$ cat src/rtl/extmem_cycle_ctrl.sv
// 68000 external RAM/ROM bus-cycle sequencer: per-device wait states, memory strobes, dtack/berr.
// dtack at edge N+1 after enable is sampled; strobe drops stall the wait count; ROM write or timeout gives berr.
module extmem_cycle_ctrl #(
  parameter int unsigned ROM_WAIT = 2,
  parameter int unsigned RAM_WAIT = 0,
  parameter int unsigned TIMEOUT  = 64
) (
  input  logic clk,
  input  logic reset,
  input  logic enable,
  input  logic is_rom,
  input  logic rw,
  input  logic uds,
  input  logic lds,
  output logic dtack,
  output logic berr,
  output logic rom_oe,
  output logic ram_oe,
  output logic ram_we,
  output logic ram_ub,
  output logic ram_lb
);

  typedef enum logic [1:0] {IDLE, WAIT, ACK, ERR} state_t;

  localparam logic [3:0] ROM_WCNT = 4'(ROM_WAIT);
  localparam logic [3:0] RAM_WCNT = 4'(RAM_WAIT);
  localparam logic [7:0] TLAST    = 8'(TIMEOUT - 1);

  state_t     state_q;
  logic [3:0] wcnt_q;
  logic [7:0] tcnt_q;
  logic       rom_q;
  logic       rw_q;
  logic       strobe;
  logic       act;

  assign strobe = uds | lds;

  always_ff @(posedge clk) begin
    if (reset) begin
      state_q <= IDLE;
      wcnt_q  <= '0;
      tcnt_q  <= '0;
      rom_q   <= 1'b0;
      rw_q    <= 1'b0;
    end else begin
      case (state_q)
        IDLE: begin
          if (enable) begin
            if (is_rom && !rw) begin
              state_q <= ERR;
            end else begin
              state_q <= WAIT;
              wcnt_q  <= is_rom ? ROM_WCNT : RAM_WCNT;
              tcnt_q  <= '0;
              rom_q   <= is_rom;
              rw_q    <= rw;
            end
          end
        end
        WAIT: begin
          tcnt_q <= tcnt_q + 8'd1;
          if (!enable) begin
            state_q <= IDLE;
          end else if (tcnt_q == TLAST) begin
            state_q <= ERR;
          end else if (strobe && wcnt_q == 4'd0) begin
            state_q <= ACK;
          end else if (strobe) begin
            // wait states only elapse while a data strobe is present
            wcnt_q <= wcnt_q - 4'd1;
          end
        end
        ACK, ERR: begin
          if (!enable) state_q <= IDLE;
        end
        default: state_q <= IDLE;
      endcase
    end
  end

  assign act    = (state_q == WAIT) || (state_q == ACK);
  assign dtack  = (state_q == ACK);
  assign berr   = (state_q == ERR);
  assign rom_oe = act &  rom_q &  rw_q;
  assign ram_oe = act & ~rom_q &  rw_q;
  assign ram_we = act & ~rom_q & ~rw_q & strobe;
  assign ram_ub = act & ~rom_q & uds;
  assign ram_lb = act & ~rom_q & lds;

endmodule

$ cat config.mk
export PLATFORM = ihp-sg13g2
export DESIGN_NAME = extmem_cycle_ctrl
export DESIGN_NICKNAME = d
export VERILOG_FILES = /design/src/rtl/extmem_cycle_ctrl.sv
export SDC_FILE = /design/constraint.sdc
export NUM_CORES = 1
export LEC_CHECK = 0
export BUFFER_PORTS_ARGS = -buffer_cell sg13g2_buf_2
export CORE_AREA = 35 35 98 101
export DETAILED_ROUTE_END_ITERATION = 16
export DIE_AREA = 0 0 133 136
export MAX_ROUTING_LAYER = Metal4
export SLEW_MARGIN = 10
export SYNTH_ARGS = -nofsm -noshare
export SYNTH_HDL_FRONTEND = slang
export SYNTH_SLANG_ARGS = --single-unit
$ cat constraint.sdc
create_clock -name clk -period 2.3 [get_ports clk]
set_input_delay 0.46 -clock clk [delete_from_list [all_inputs] [get_ports clk]]
set_output_delay 0.46 -clock clk [all_outputs]
set_load 0.005 [all_outputs]
$ cat ihp-sg13g2_excerpts/config.mk
# Some lines of ihp-sg13g2/config.mk
# A value set with ?= is a default, which the design's own settings replace.
export DONT_USE_CELLS += \
sg13g2_lgcp_1 \
sg13g2_sighold \
sg13g2_slgcp_1 \
sg13g2_dfrbp_2
export IO_PLACER_V ?= Metal2
export IO_PLACER_H ?= Metal3
export CORE_MARGIN ?= 17.5
export PLACE_DENSITY ?= 0.65
export MIN_ROUTING_LAYER    ?= Metal2
export MAX_ROUTING_LAYER    ?= Metal5
$ cat ihp-sg13g2_excerpts/tech.lef
# Some lines of ihp-sg13g2/lef/sg13g2_tech.lef
LAYER Metal2
  TYPE ROUTING ;
  DIRECTION VERTICAL ;
  PITCH 0.48 ;
  WIDTH 0.20 ;
END Metal2
LAYER Metal3
  TYPE ROUTING ;
  DIRECTION HORIZONTAL ;
  PITCH 0.42 ;
  WIDTH 0.20 ;
END Metal3
LAYER Metal4
  TYPE ROUTING ;
  DIRECTION VERTICAL ;
  PITCH 0.48 ;
  WIDTH 0.20 ;
END Metal4
LAYER Metal5
  TYPE ROUTING ;
  DIRECTION HORIZONTAL ;
  PITCH 0.42 ;
  WIDTH 0.20 ;
END Metal5
# Some lines of ihp-sg13g2/lef/sg13g2_stdcell.lef
SITE CoreSite
  CLASS CORE ;
  SIZE 0.48 BY 3.78 ;
END CoreSite
$ cat ihp-sg13g2_excerpts/setRC.tcl
# Some lines of ihp-sg13g2/setRC.tcl
# Resistance in kohm and capacitance in pF, per um of wire. Final timing uses extracted values instead.
set_layer_rc -layer Metal2 -resistance 2.53519E-03 -capacitance 1.69121E-04
set_layer_rc -layer Metal3 -resistance 1.54329E-03 -capacitance 1.82832E-04
set_layer_rc -layer Metal4 -resistance 6.31424E-04 -capacitance 1.66454E-04
set_layer_rc -layer Metal5 -resistance 6.84051E-04 -capacitance 8.57431E-05
set_wire_rc -signal -resistance 2.07259E-03 -capacitance 1.73072E-04
set_wire_rc -clock -resistance 2.48603E-03 -capacitance 1.44812E-04
$ cat ihp-sg13g2_excerpts/cells.lib
/* Parts of the Liberty data used for synthesis and timing (excerpt, values as in the source).
   Cells: for some kinds of gate, the type with the most total area after synthesis (run 1). Some
   cells of the worst setup path after layout (run 1) are included. Delay tables are given for some
   arcs of that path, cut to the rows and columns near its slews and loads. The other tables are
   samples, cut to their first index points. Everything else is left out. */
/* ihp-sg13g2/lib/sg13g2_stdcell_typ_1p20V_25C.lib */
library (sg13g2_stdcell_typ_1p20V_25C) {
  delay_model : table_lookup;
  capacitive_load_unit (1,pf);
  leakage_power_unit : "1pW";
  time_unit : "1ns";
  voltage_unit : "1V";
  input_threshold_pct_fall : 50;
  input_threshold_pct_rise : 50;
  nom_temperature : 25;
  nom_voltage : 1.2;
  output_threshold_pct_fall : 50;
  output_threshold_pct_rise : 50;
  slew_lower_threshold_pct_fall : 20;
  slew_lower_threshold_pct_rise : 20;
  slew_upper_threshold_pct_fall : 80;
  slew_upper_threshold_pct_rise : 80;
  operating_conditions (sg13g2_stdcell_typ_1p20V_25C) {
    process : 1;
    temperature : 25;
    voltage : 1.2;
  }
  power_lut_template (POWER_7x7ds1) {
    variable_1 : input_transition_time;
    variable_2 : total_output_net_capacitance;
  }
  lu_table_template (TIMING_DELAY_7x7ds1) {
    variable_1 : input_net_transition;
    variable_2 : total_output_net_capacitance;
  }
  power_lut_template (passive_POWER_7x1ds1) {
    variable_1 : input_transition_time;
  }
  cell (sg13g2_a21oi_1) {
    area : 9.072;
    cell_leakage_power : 114.477;
    pin (Y) {
      direction : "output";
      function : "!((A1*A2)+B1)";
      timing () {
        related_pin : "A2";
        timing_sense : negative_unate;
        timing_type : combinational;
        cell_rise (TIMING_DELAY_7x7ds1) {
          index_1 ("0.174, 0.3294, 0.6408");
          index_2 ("0.001, 0.0234, 0.039");
          values ( \
            "0.100136, 0.247476, 0.338835", \
            "0.12236, 0.296557, 0.393826", \
            "0.149599, 0.375366, 0.487611" \
          );
        }
      }
      internal_power () {
        related_pin : "B1";
        rise_power (POWER_7x7ds1) {
          index_1 ("0.0186, 0.0966, 0.174");
          index_2 ("0.001, 0.0234, 0.039");
          values ( \
            "0.00220478, 0.00264468, 0.0026041", \
            "0.00214634, 0.00240001, 0.00244723", \
            "0.00229774, 0.00232475, 0.00238325" \
          );
        }
      }
    }
    pin (A1) {
      direction : "input";
      capacitance : 0.00301392;
      rise_capacitance : 0.00298592;
      fall_capacitance : 0.00304192;
    }
    pin (A2) {
      direction : "input";
      capacitance : 0.00304949;
      rise_capacitance : 0.00309582;
      fall_capacitance : 0.00300316;
    }
    pin (B1) {
      direction : "input";
      capacitance : 0.00287829;
      rise_capacitance : 0.0029488;
      fall_capacitance : 0.00280779;
    }
  }
  cell (sg13g2_dfrbpq_1) {
    area : 48.9888;
    cell_leakage_power : 510.516;
    pin (Q) {
      direction : "output";
      function : "IQ";
      timing () {
        related_pin : "CLK";
        timing_sense : non_unate;
        timing_type : rising_edge;
        cell_fall (TIMING_DELAY_7x7ds1) {
          index_1 ("0.0186, 0.0966");
          index_2 ("0.0234, 0.039");
          values ( \
            "0.209118, 0.243731", \
            "0.246853, 0.281603" \
          );
        }
      }
    }
    pin (CLK) {
      direction : "input";
      capacitance : 0.00276968;
      rise_capacitance : 0.00296935;
      fall_capacitance : 0.00253673;
      internal_power () {
        rise_power (passive_POWER_7x1ds1) {
          index_1 ("0.0186, 0.0966");
          values ( \
            "0.0110468, 0.0106605" \
          );
        }
      }
    }
    pin (D) {
      direction : "input";
      capacitance : 0.00141962;
      rise_capacitance : 0.00140953;
      fall_capacitance : 0.00142972;
    }
    pin (RESET_B) {
      direction : "input";
      capacitance : 0.00508666;
      rise_capacitance : 0.00509659;
      fall_capacitance : 0.00507838;
    }
    ff (IQ,IQN) {
      clear : "RESET_B'";
      clocked_on : "CLK";
      next_state : "D";
    }
  }
  cell (sg13g2_inv_1) {
    area : 5.4432;
    pin (Y) {
      direction : "output";
      function : "!(A)";
      timing () {
        related_pin : "A";
        timing_sense : negative_unate;
        timing_type : combinational;
        cell_fall (TIMING_DELAY_7x7ds1) {
          index_1 ("0.0966, 0.174");
          index_2 ("0.001, 0.0234");
          values ( \
            "0.0396842, 0.11785", \
            "0.0504068, 0.151895" \
          );
        }
      }
    }
    pin (A) {
      direction : "input";
      capacitance : 0.00286745;
      rise_capacitance : 0.0029192;
      fall_capacitance : 0.00281571;
    }
  }
  cell (sg13g2_nand2b_1) {
    area : 9.072;
    pin (Y) {
      direction : "output";
      function : "!(!A_N*B)";
      timing () {
        related_pin : "A_N";
        timing_sense : positive_unate;
        timing_type : combinational;
        cell_fall (TIMING_DELAY_7x7ds1) {
          index_1 ("0.0186, 0.0966, 0.174");
          index_2 ("0.0234, 0.039, 0.0648");
          values ( \
            "0.158686, 0.222765, 0.32854", \
            "0.191487, 0.25572, 0.361616", \
            "0.211766, 0.276001, 0.381948" \
          );
        }
      }
    }
    pin (A_N) {
      direction : "input";
      capacitance : 0.00224218;
      rise_capacitance : 0.0022721;
      fall_capacitance : 0.00221226;
    }
    pin (B) {
      direction : "input";
      capacitance : 0.00302537;
      rise_capacitance : 0.00314371;
      fall_capacitance : 0.00290704;
    }
  }
  cell (sg13g2_nor2_1) {
    area : 7.2576;
    cell_leakage_power : 82.9235;
    pin (Y) {
      direction : "output";
      function : "!(A+B)";
    }
    pin (A) {
      direction : "input";
      capacitance : 0.00304068;
      rise_capacitance : 0.00301218;
      fall_capacitance : 0.00306918;
    }
    pin (B) {
      direction : "input";
      capacitance : 0.00291906;
      rise_capacitance : 0.00299277;
      fall_capacitance : 0.00284534;
    }
  }
}
Cells and area after synthesis (run 1), for the excerpt's cell types

Instances and area:

| cell                          | number | total area (um2) |
|---|---|---|
| dfrbpq_1                      | 16     | 783.8 |
| a21oi_1                       | 12     | 108.9 |
| nor2_1                        | 13     | 94.3 |
| nand2b_1                      | 5      | 45.4 |
| inv_1                         | 5      | 27.2 |
| types not in the excerpt (26) | 62     | 664.0 |
| all cells                     | 113    | 1723.6 |

Slew, load and delay along the final worst setup path (run 1)

Loads are pin plus wire capacitance. Wire resistance can move a delay away from a plain table lookup.

Kind: flip-flop to output port
Clock arrival at the launching flip-flop: 0.1822 ns

Arc by arc:

| cell     | arc      | edges        | input wire delay (ns) | slew at the input (ns) | fanout | load (pF) | arc delay (ns) |
|---|---|---|---|---|---|---|---|
| dfrbpq_1 | CLK -> Q | rise -> fall | 0.0000                | 0.0536                 | 6      | 0.0234    | 0.2261 |
| nand2b_1 | A_N -> Y | fall -> fall | 0.0001                | 0.0777                 | 8      | 0.0324    | 0.2203 |
| a21oi_1  | A2 -> Y  | fall -> rise | 0.0002                | 0.1957                 | 4      | 0.0156    | 0.2013 |
| inv_1    | A -> Y   | rise -> fall | 0.0002                | 0.1632                 | 1      | 0.0037    | 0.0607 |
| nor3_1   | B -> Y   | fall -> rise | 0.0000                | 0.0420                 | 1      | 0.0041    | 0.1065 |
| buf_2    | A -> X   | rise -> rise | 0.0000                | 0.0910                 | 1      | 0.0087    | 0.1027 |

Data arrival time: 1.1005 ns
Required time: 1.8400 ns
Path slack: 0.7395 ns

==> impl_metrics.tcl, run 1 <==
set metrics [dict create \
    status "finished, final reports clean" \
    power_density_mw_per_mm2 274 \
    post-route-min-period_ns 1.56 \
    internal-power_mw 0.452 \
    antenna_found_initial 0 \
    cts_buffers 5 \
    die_x_um 133 \
    yosysTopAreaCellShare_pct 45.5 \
    comb_power_share_pct 10.3 \
    syn_area_mm2 0.00172 \
    clockBufferDepth 2 \
    final-setup-viol-count 0 \
    yosys.area.top_type "dfrbpq_1" \
    dpl-instance-area_mm2 0.00196 \
    endpoint_kind "primary output" \
    rr_startpoint "state_q[1]" \
    syn-mean-instance-area_um2 15.3 \
    power.switching_mw 0.0985 \
    finalCritPeriodShare_pct 67.8 \
    finalHoldViolations 0 \
    core-area_mm2 0.00380 \
    grt.overflow.total 0 \
    rsz0062_at_grt "no" \
    rows 16 \
    seq_power_share_pct 71.0 \
    fmax_mhz 641 \
    path_max_fanout 8 \
    endpoint "ram_we" \
    first_pass_iters 4 \
    grt_start_max_net_pins 9 \
    htree_levels 2 \
    reg2reg_to "tcnt_q[7]" \
    worst_ep_required_time_ns 1.84 \
    synth-seq-cells 16 \
    tightest_slew_ns 0.276 \
    start_util_pct 45.3 \
    ys.flop_type "dfrbpq_1" \
    seq_area_frac_synth_pct 45.5 \
    crit_path_start_kind "register" \
    synth.top_cells.by_area "dfrbpq_1 (45%), a21oi_1 (6.3%), nor2_1 (5.5%)" \
    maxCapViolCount 0 \
    area_delta_synth_final_pct 16.5 \
    yosysWarnings 1 \
    grt_pass1_vias 844 \
    reg2regPathDepth 6 \
    design_area_mm2 0.00201 \
    clk_latency_ns 0.18 \
    cts_sinks 16 \
    wire_per_inst_um 20.9 \
    slew_headroom_pct 89.0 \
    place_congestion 0.616 \
    clock_skew_ns 0.00798 \
    holdWs_ns 0.289 \
    drc 0 \
    sw_frac_of_total_pct 17.9 \
    crit_type "reg -> out" \
    via_per_inst 5.64 \
    tns_ns 0 \
    ctsRootBufferMaster "buf_2" \
    antenna_left 0 \
    drive_above_1_share_pct 18.2 \
    via_count 834 \
    syn-instance-count 113 \
    slew_violations 0 \
    grt_pass1_wl_um 4820 \
    num_io_pins 14 \
    grtUsageTotal_pct 3.32 \
    startpoint "state_q[1]" \
    synth_cell_type_count 31 \
    cts_tree "done" \
    r2r_slack_ns 1.16 \
    worstPathArrival_ns 1.10 \
    clkTransAtPathRegs_ns 0.05 \
    diodes 0 \
    power_leakage_nw 119 \
    portBuffers 13 \
    postCtsSetupBuffers 0 \
    vdd_drop_max_mv 2.39 \
    dr.first_iter.drc_count 33 \
    dieHeight_um 136 \
    cts_hold_buf 0 \
    fin_nets 157 \
    ctsResizeCount 0 \
    clkPwrFrac_pct 18.7 \
    min_path_cells 2 \
    die_area_mm2 0.0181 \
    wl_um 3100 \
    min_path_type "reg -> reg" \
    dp.final_hpwl_um 2530 \
    drv_fanout 0 \
    tap_cells 0 \
]
power groups by stage:
| stage | sequential, mW | combinational [mW] | clock [mW] |
|---|---|---|---|
| after CTS | 0.391 | 0.0566 | 0.108 |
| after global routing | 0.391 | 0.0627 | 0.118 |
| final | 0.391 | 0.0567 | 0.103 |
| after global placement | 0.396 | 0.0562 | 0 |
| after floorplan | 0.395 | 0.0382 | 0 |
| after detailed placement | 0.396 | 0.0564 | 0 |
synth_stat cells (all sizes together) (4+ instances only):
master  count
a21oi      14
and2        7
dfrbpq     16
inv         5
nand2       7
nand2b      5
nand4       4
nor2       14
nor2b       4
nor3        9
metal layers:
layer   global-route usage (%)  part of all wire, %  routed length (um)  up-vias
Metal4                       0                  1.8                  55        0
Metal5                       -                    0                   0        -
Metal3                    4.57                   52                1600       11
Metal1                       -                    -                   -      463
Metal2                    5.02                   47                1450      360
worst max-delay path: stages, from the launching register on:
cell,delay [ns]
dfrbpq_1,0.23
nand2b_1,0.22
a21oi_1,0.20
inv_1,0.06
nor3_1,0.11
buf_2,0.10
kinds of logic (layout without fill, tap and decap cells):
kind of cell,after synthesis,after routing,synth area share (%)
other cells,1,16,0.421
simple gates,62,62,33.8
compound gates,23,23,14.0
flops,16,16,45.5
buf+inv,7,27,2.53
xor+xnor,2,2,1.68
mux,2,2,2.11
layout make-up:
class / instances / area (um^2)
Fill cell: 222 / 1790
Timing Repair Buffer: 17 / 147
Multi-Input combinational cell: 89 / 889
Clock buffer: 5 / 45.4
Tie cell: 16 / 116
Inverter: 5 / 27.2
Sequential cell: 16 / 784
cells in the final DEF (no fill, tap or decap), drive strengths merged:
cell type and n:
buf 22, tiehi 16, nor2b 4, or4 2, o21ai 3, nand3b 2, or3 2, nor2 14
nand4 4, a21o 2, a21oi 14, nand2b 5, a22oi 2, or2 3, and2 7, xnor2 2
nor3 9, dfrbpq 16, nand3 3, mux2 2, nand2 7, inv 5, a221oi 2
worst min path at each step:
| stage | start | to | slack, ns |
|---|---|---|---|
| 3_3_place_gp | wcnt_q[3] | wcnt_q[3] | 0.27 |
| 2_1_floorplan | wcnt_q[3] | wcnt_q[3] | 0.26 |
| 4_1_cts | wcnt_q[3] | wcnt_q[3] | 0.29 |
| 6_report | wcnt_q[3] | wcnt_q[3] | 0.29 |
| 3_5_place_dp | wcnt_q[3] | wcnt_q[3] | 0.28 |
| 5_1_grt | wcnt_q[3] | wcnt_q[3] | 0.30 |
stage by stage:
step	instances	utilization [%]	setup slack [ns]	total power, mW
finish	148	52.8	0.740	0.551
global route	148	52.8	0.595	0.572
CTS	148	52.8	0.713	0.555
detailed placement	143	51.6	0.932	0.453
global placement	143	51.6	0.932	0.452
floorplan	128	-	1.11	0.433
registers in the layout, indices dropped and copies added, names as in the netlist:
name     cells
tcnt_q       8
wcnt_q       4
state_q      2
rom_q        1
rw_q         1
Power figures use the tool's default switching activity.
==> run 2, diff against run 1 <==
--- a/config.mk
+++ b/config.mk
@@ -10,6 +10,7 @@
 export DETAILED_ROUTE_END_ITERATION = 16
 export DIE_AREA = 0 0 133 136
 export MAX_ROUTING_LAYER = Metal4
+export PLACE_DENSITY = 0.67
 export SLEW_MARGIN = 10
 export SYNTH_ARGS = -nofsm -noshare
 export SYNTH_HDL_FRONTEND = slang
==> constraint.sdc (replaced) <==
create_clock -name clk -period 1.3 [get_ports clk]
set_input_delay 0.26 -clock clk [delete_from_list [all_inputs] [get_ports clk]]
set_output_delay 0.26 -clock clk [all_outputs]
set_load 0.005 [all_outputs]
==> run 2 against run 1 <==
Register-to-register slack got worse by 1.0 ns. Die area unchanged. Clock power increased by 74%. Routed wire length increased by 4.4%. Highest routed layer unchanged.
==> impl_metrics.tcl, run 2 (synthesis gave the netlist of run 1 again) <==
set metrics [dict create \
    reg2regPathDepth 7 \
    die_area_mm2 0.0181 \
    grt.overflow.total 0 \
    multiInputGateArea_um2 894 \
    crit_path_start_kind "register" \
    power_density_mw_per_mm2 482 \
    nFillCells 223 \
    slew_violations 0 \
    tap_cells 0 \
    via_count 870 \
    worst_ep_required_time_ns 1.04 \
    tns_ns 0 \
    via_per_inst 5.84 \
    path_max_fanout 7 \
    top_register "tcnt_q" \
    cts_buffers 5 \
    antenna_left 0 \
    grtUsageTotal_pct 3.52 \
    largest_reg_flops 8 \
    grt_start_max_net_pins 9 \
    hp-start "reset" \
    fin_nets 158 \
    use_metal3_pct 4.59 \
    rsz0062_at_grt "no" \
    cts_sinks 16 \
    area_delta_synth_final_pct 17.4 \
    dieHeight_um 136 \
    power_leakage_nw 119 \
    maxCapViolCount 0 \
    dr.first_iter.drc_count 62 \
    num_io_pins 14 \
    clk_latency_ns 0.18 \
    clockBufferDepth 2 \
    final-setup-viol-count 0 \
    top_usage_layer "Metal2" \
    crit_type "reg -> out" \
    dp.final_hpwl_um 2570 \
    grt_pass1_wl_um 5030 \
    grt_util_metal2_pct 5.65 \
    rows 16 \
    grt_pass1_vias 895 \
    start_util_pct 45.3 \
    tightest_slew_ns 0.277 \
    mostFrequentLayoutCell "buf_2" \
    antenna_found_initial 0 \
    htree_levels 2 \
    final_cell_mix "buf_2 (19), dfrbpq_1 (16), tiehi (16), nor2_1 (13), a21oi_1 (11)" \
    clkTransAtPathRegs_ns 0.05 \
    clock_skew_ns 0.00221 \
    drive_above_1_share_pct 19.5 \
    r2r_slack_ns 0.11 \
    gr-usage-metal4_pct 0 \
    ctsRootBufferMaster "buf_2" \
    drv_fanout 0 \
    fmax_mhz 835 \
    status "finished, final reports clean" \
    design_area_mm2 0.00202 \
    min_path_cells 2 \
    die_x_um 133 \
    min_path_type "in -> reg" \
    cts_hold_buf 0 \
    place_congestion 0.612 \
    reg2reg_to "tcnt_q[7]" \
    wl_um 3230 \
    diodes 0 \
    rr_startpoint "state_q[1]" \
    holdWs_ns 0.221 \
    drc 0 \
    post-route-min-period_ns 1.20 \
    finalHoldViolations 0 \
    regArea_um2 784 \
    reg_top3 "tcnt_q (8), wcnt_q (4), state_q (2)" \
    finalCritPeriodShare_pct 92.2 \
    portBuffers 13 \
    first_pass_iters 4 \
    dpl-instance-area_mm2 0.00196 \
    whs_endpoint "wcnt_q[1]" \
    wire_per_inst_um 21.7 \
    slew_headroom_pct 89.0 \
    vdd_drop_max_mv 2.88 \
    core-area_mm2 0.00380 \
    worstPathArrival_ns 0.94 \
    endpoint_kind "primary output" \
    cts_tree "done" \
]
-- run 2: changes by cell type in the layout (fill, tap and decap cells not counted) --
cell | before | now
a21oi_1 | 12 | 11
buf_2 | 18 | 19
a21oi_2 | 2 | 3
-- run 2: per-stage QoR --
| stage | instances | power (mW) | worst slack (ns) | utilization, % |
|---|---|---|---|---|
| after floorplan | 128 | 0.766 | 0.309 | - |
| after global placement | 143 | 0.800 | 0.116 | 51.6 |
| after detailed placement | 143 | 0.802 | 0.124 | 51.6 |
| after CTS | 149 | 0.983 | 0.0438 | 53.1 |
| after global routing | 149 | 1.02 | 0.00838 | 53.2 |
| final | 149 | 0.976 | 0.102 | 53.2 |
-- run 2: routing by layer --
layer	share of wire, %	routed length, um	vias up
Metal5	0	0	-
Metal4	1.5	50	0
Metal3	50	1610	10
Metal2	49	1570	397
Metal1	-	-	463
-- run 2: what timing repair did --
| item | 4_1_cts | 5_1_grt |
|---|---|---|
| setup endpoints to repair | 4 | 2 |
| endpoints found under the hold margin | 0 | 0 |
| cloned | 0 | 0 |
| setup buffers | 1 | 0 |
| resized for setup | 0 | 1 |
-- run 2: report_power, final --
group / total, mW / switching [mW] / internal (mW)
clock network: 0.179 / 0.103 / 0.0759
logic: 0.104 / 0.0587 / 0.0448
registers: 0.693 / 0.0114 / 0.681
total: 0.976 / 0.174 / 0.802
-- run 2: worst max-delay path by stage --
stage | from | to | slack [ns]
2_1_floorplan | state_q[1] | ram_we | 0.31
3_3_place_gp | state_q[0] | tcnt_q[7] | 0.12
3_5_place_dp | state_q[0] | ram_we | 0.12
4_1_cts | state_q[0] | ram_we | 0.04
5_1_grt | state_q[0] | ram_we | 0.008
6_report | state_q[0] | ram_we | 0.10
-- run 2: worst max-delay path, stage by stage, from the launching register on --
cell and delay (ns):
dfrbpq_1 0.23, nand2b_1 0.16, a21oi_2 0.12, inv_1 0.05, nor3_1 0.10, buf_2 0.11
-- run 2: cell type report --
type	instances	share of cell area (%)
multi-input cells	89	44.2
flip-flops and latches	16	38.7
repair buffers	18	7.71
tie cells	16	5.74
clock buffers	5	2.24
inverters	5	1.35
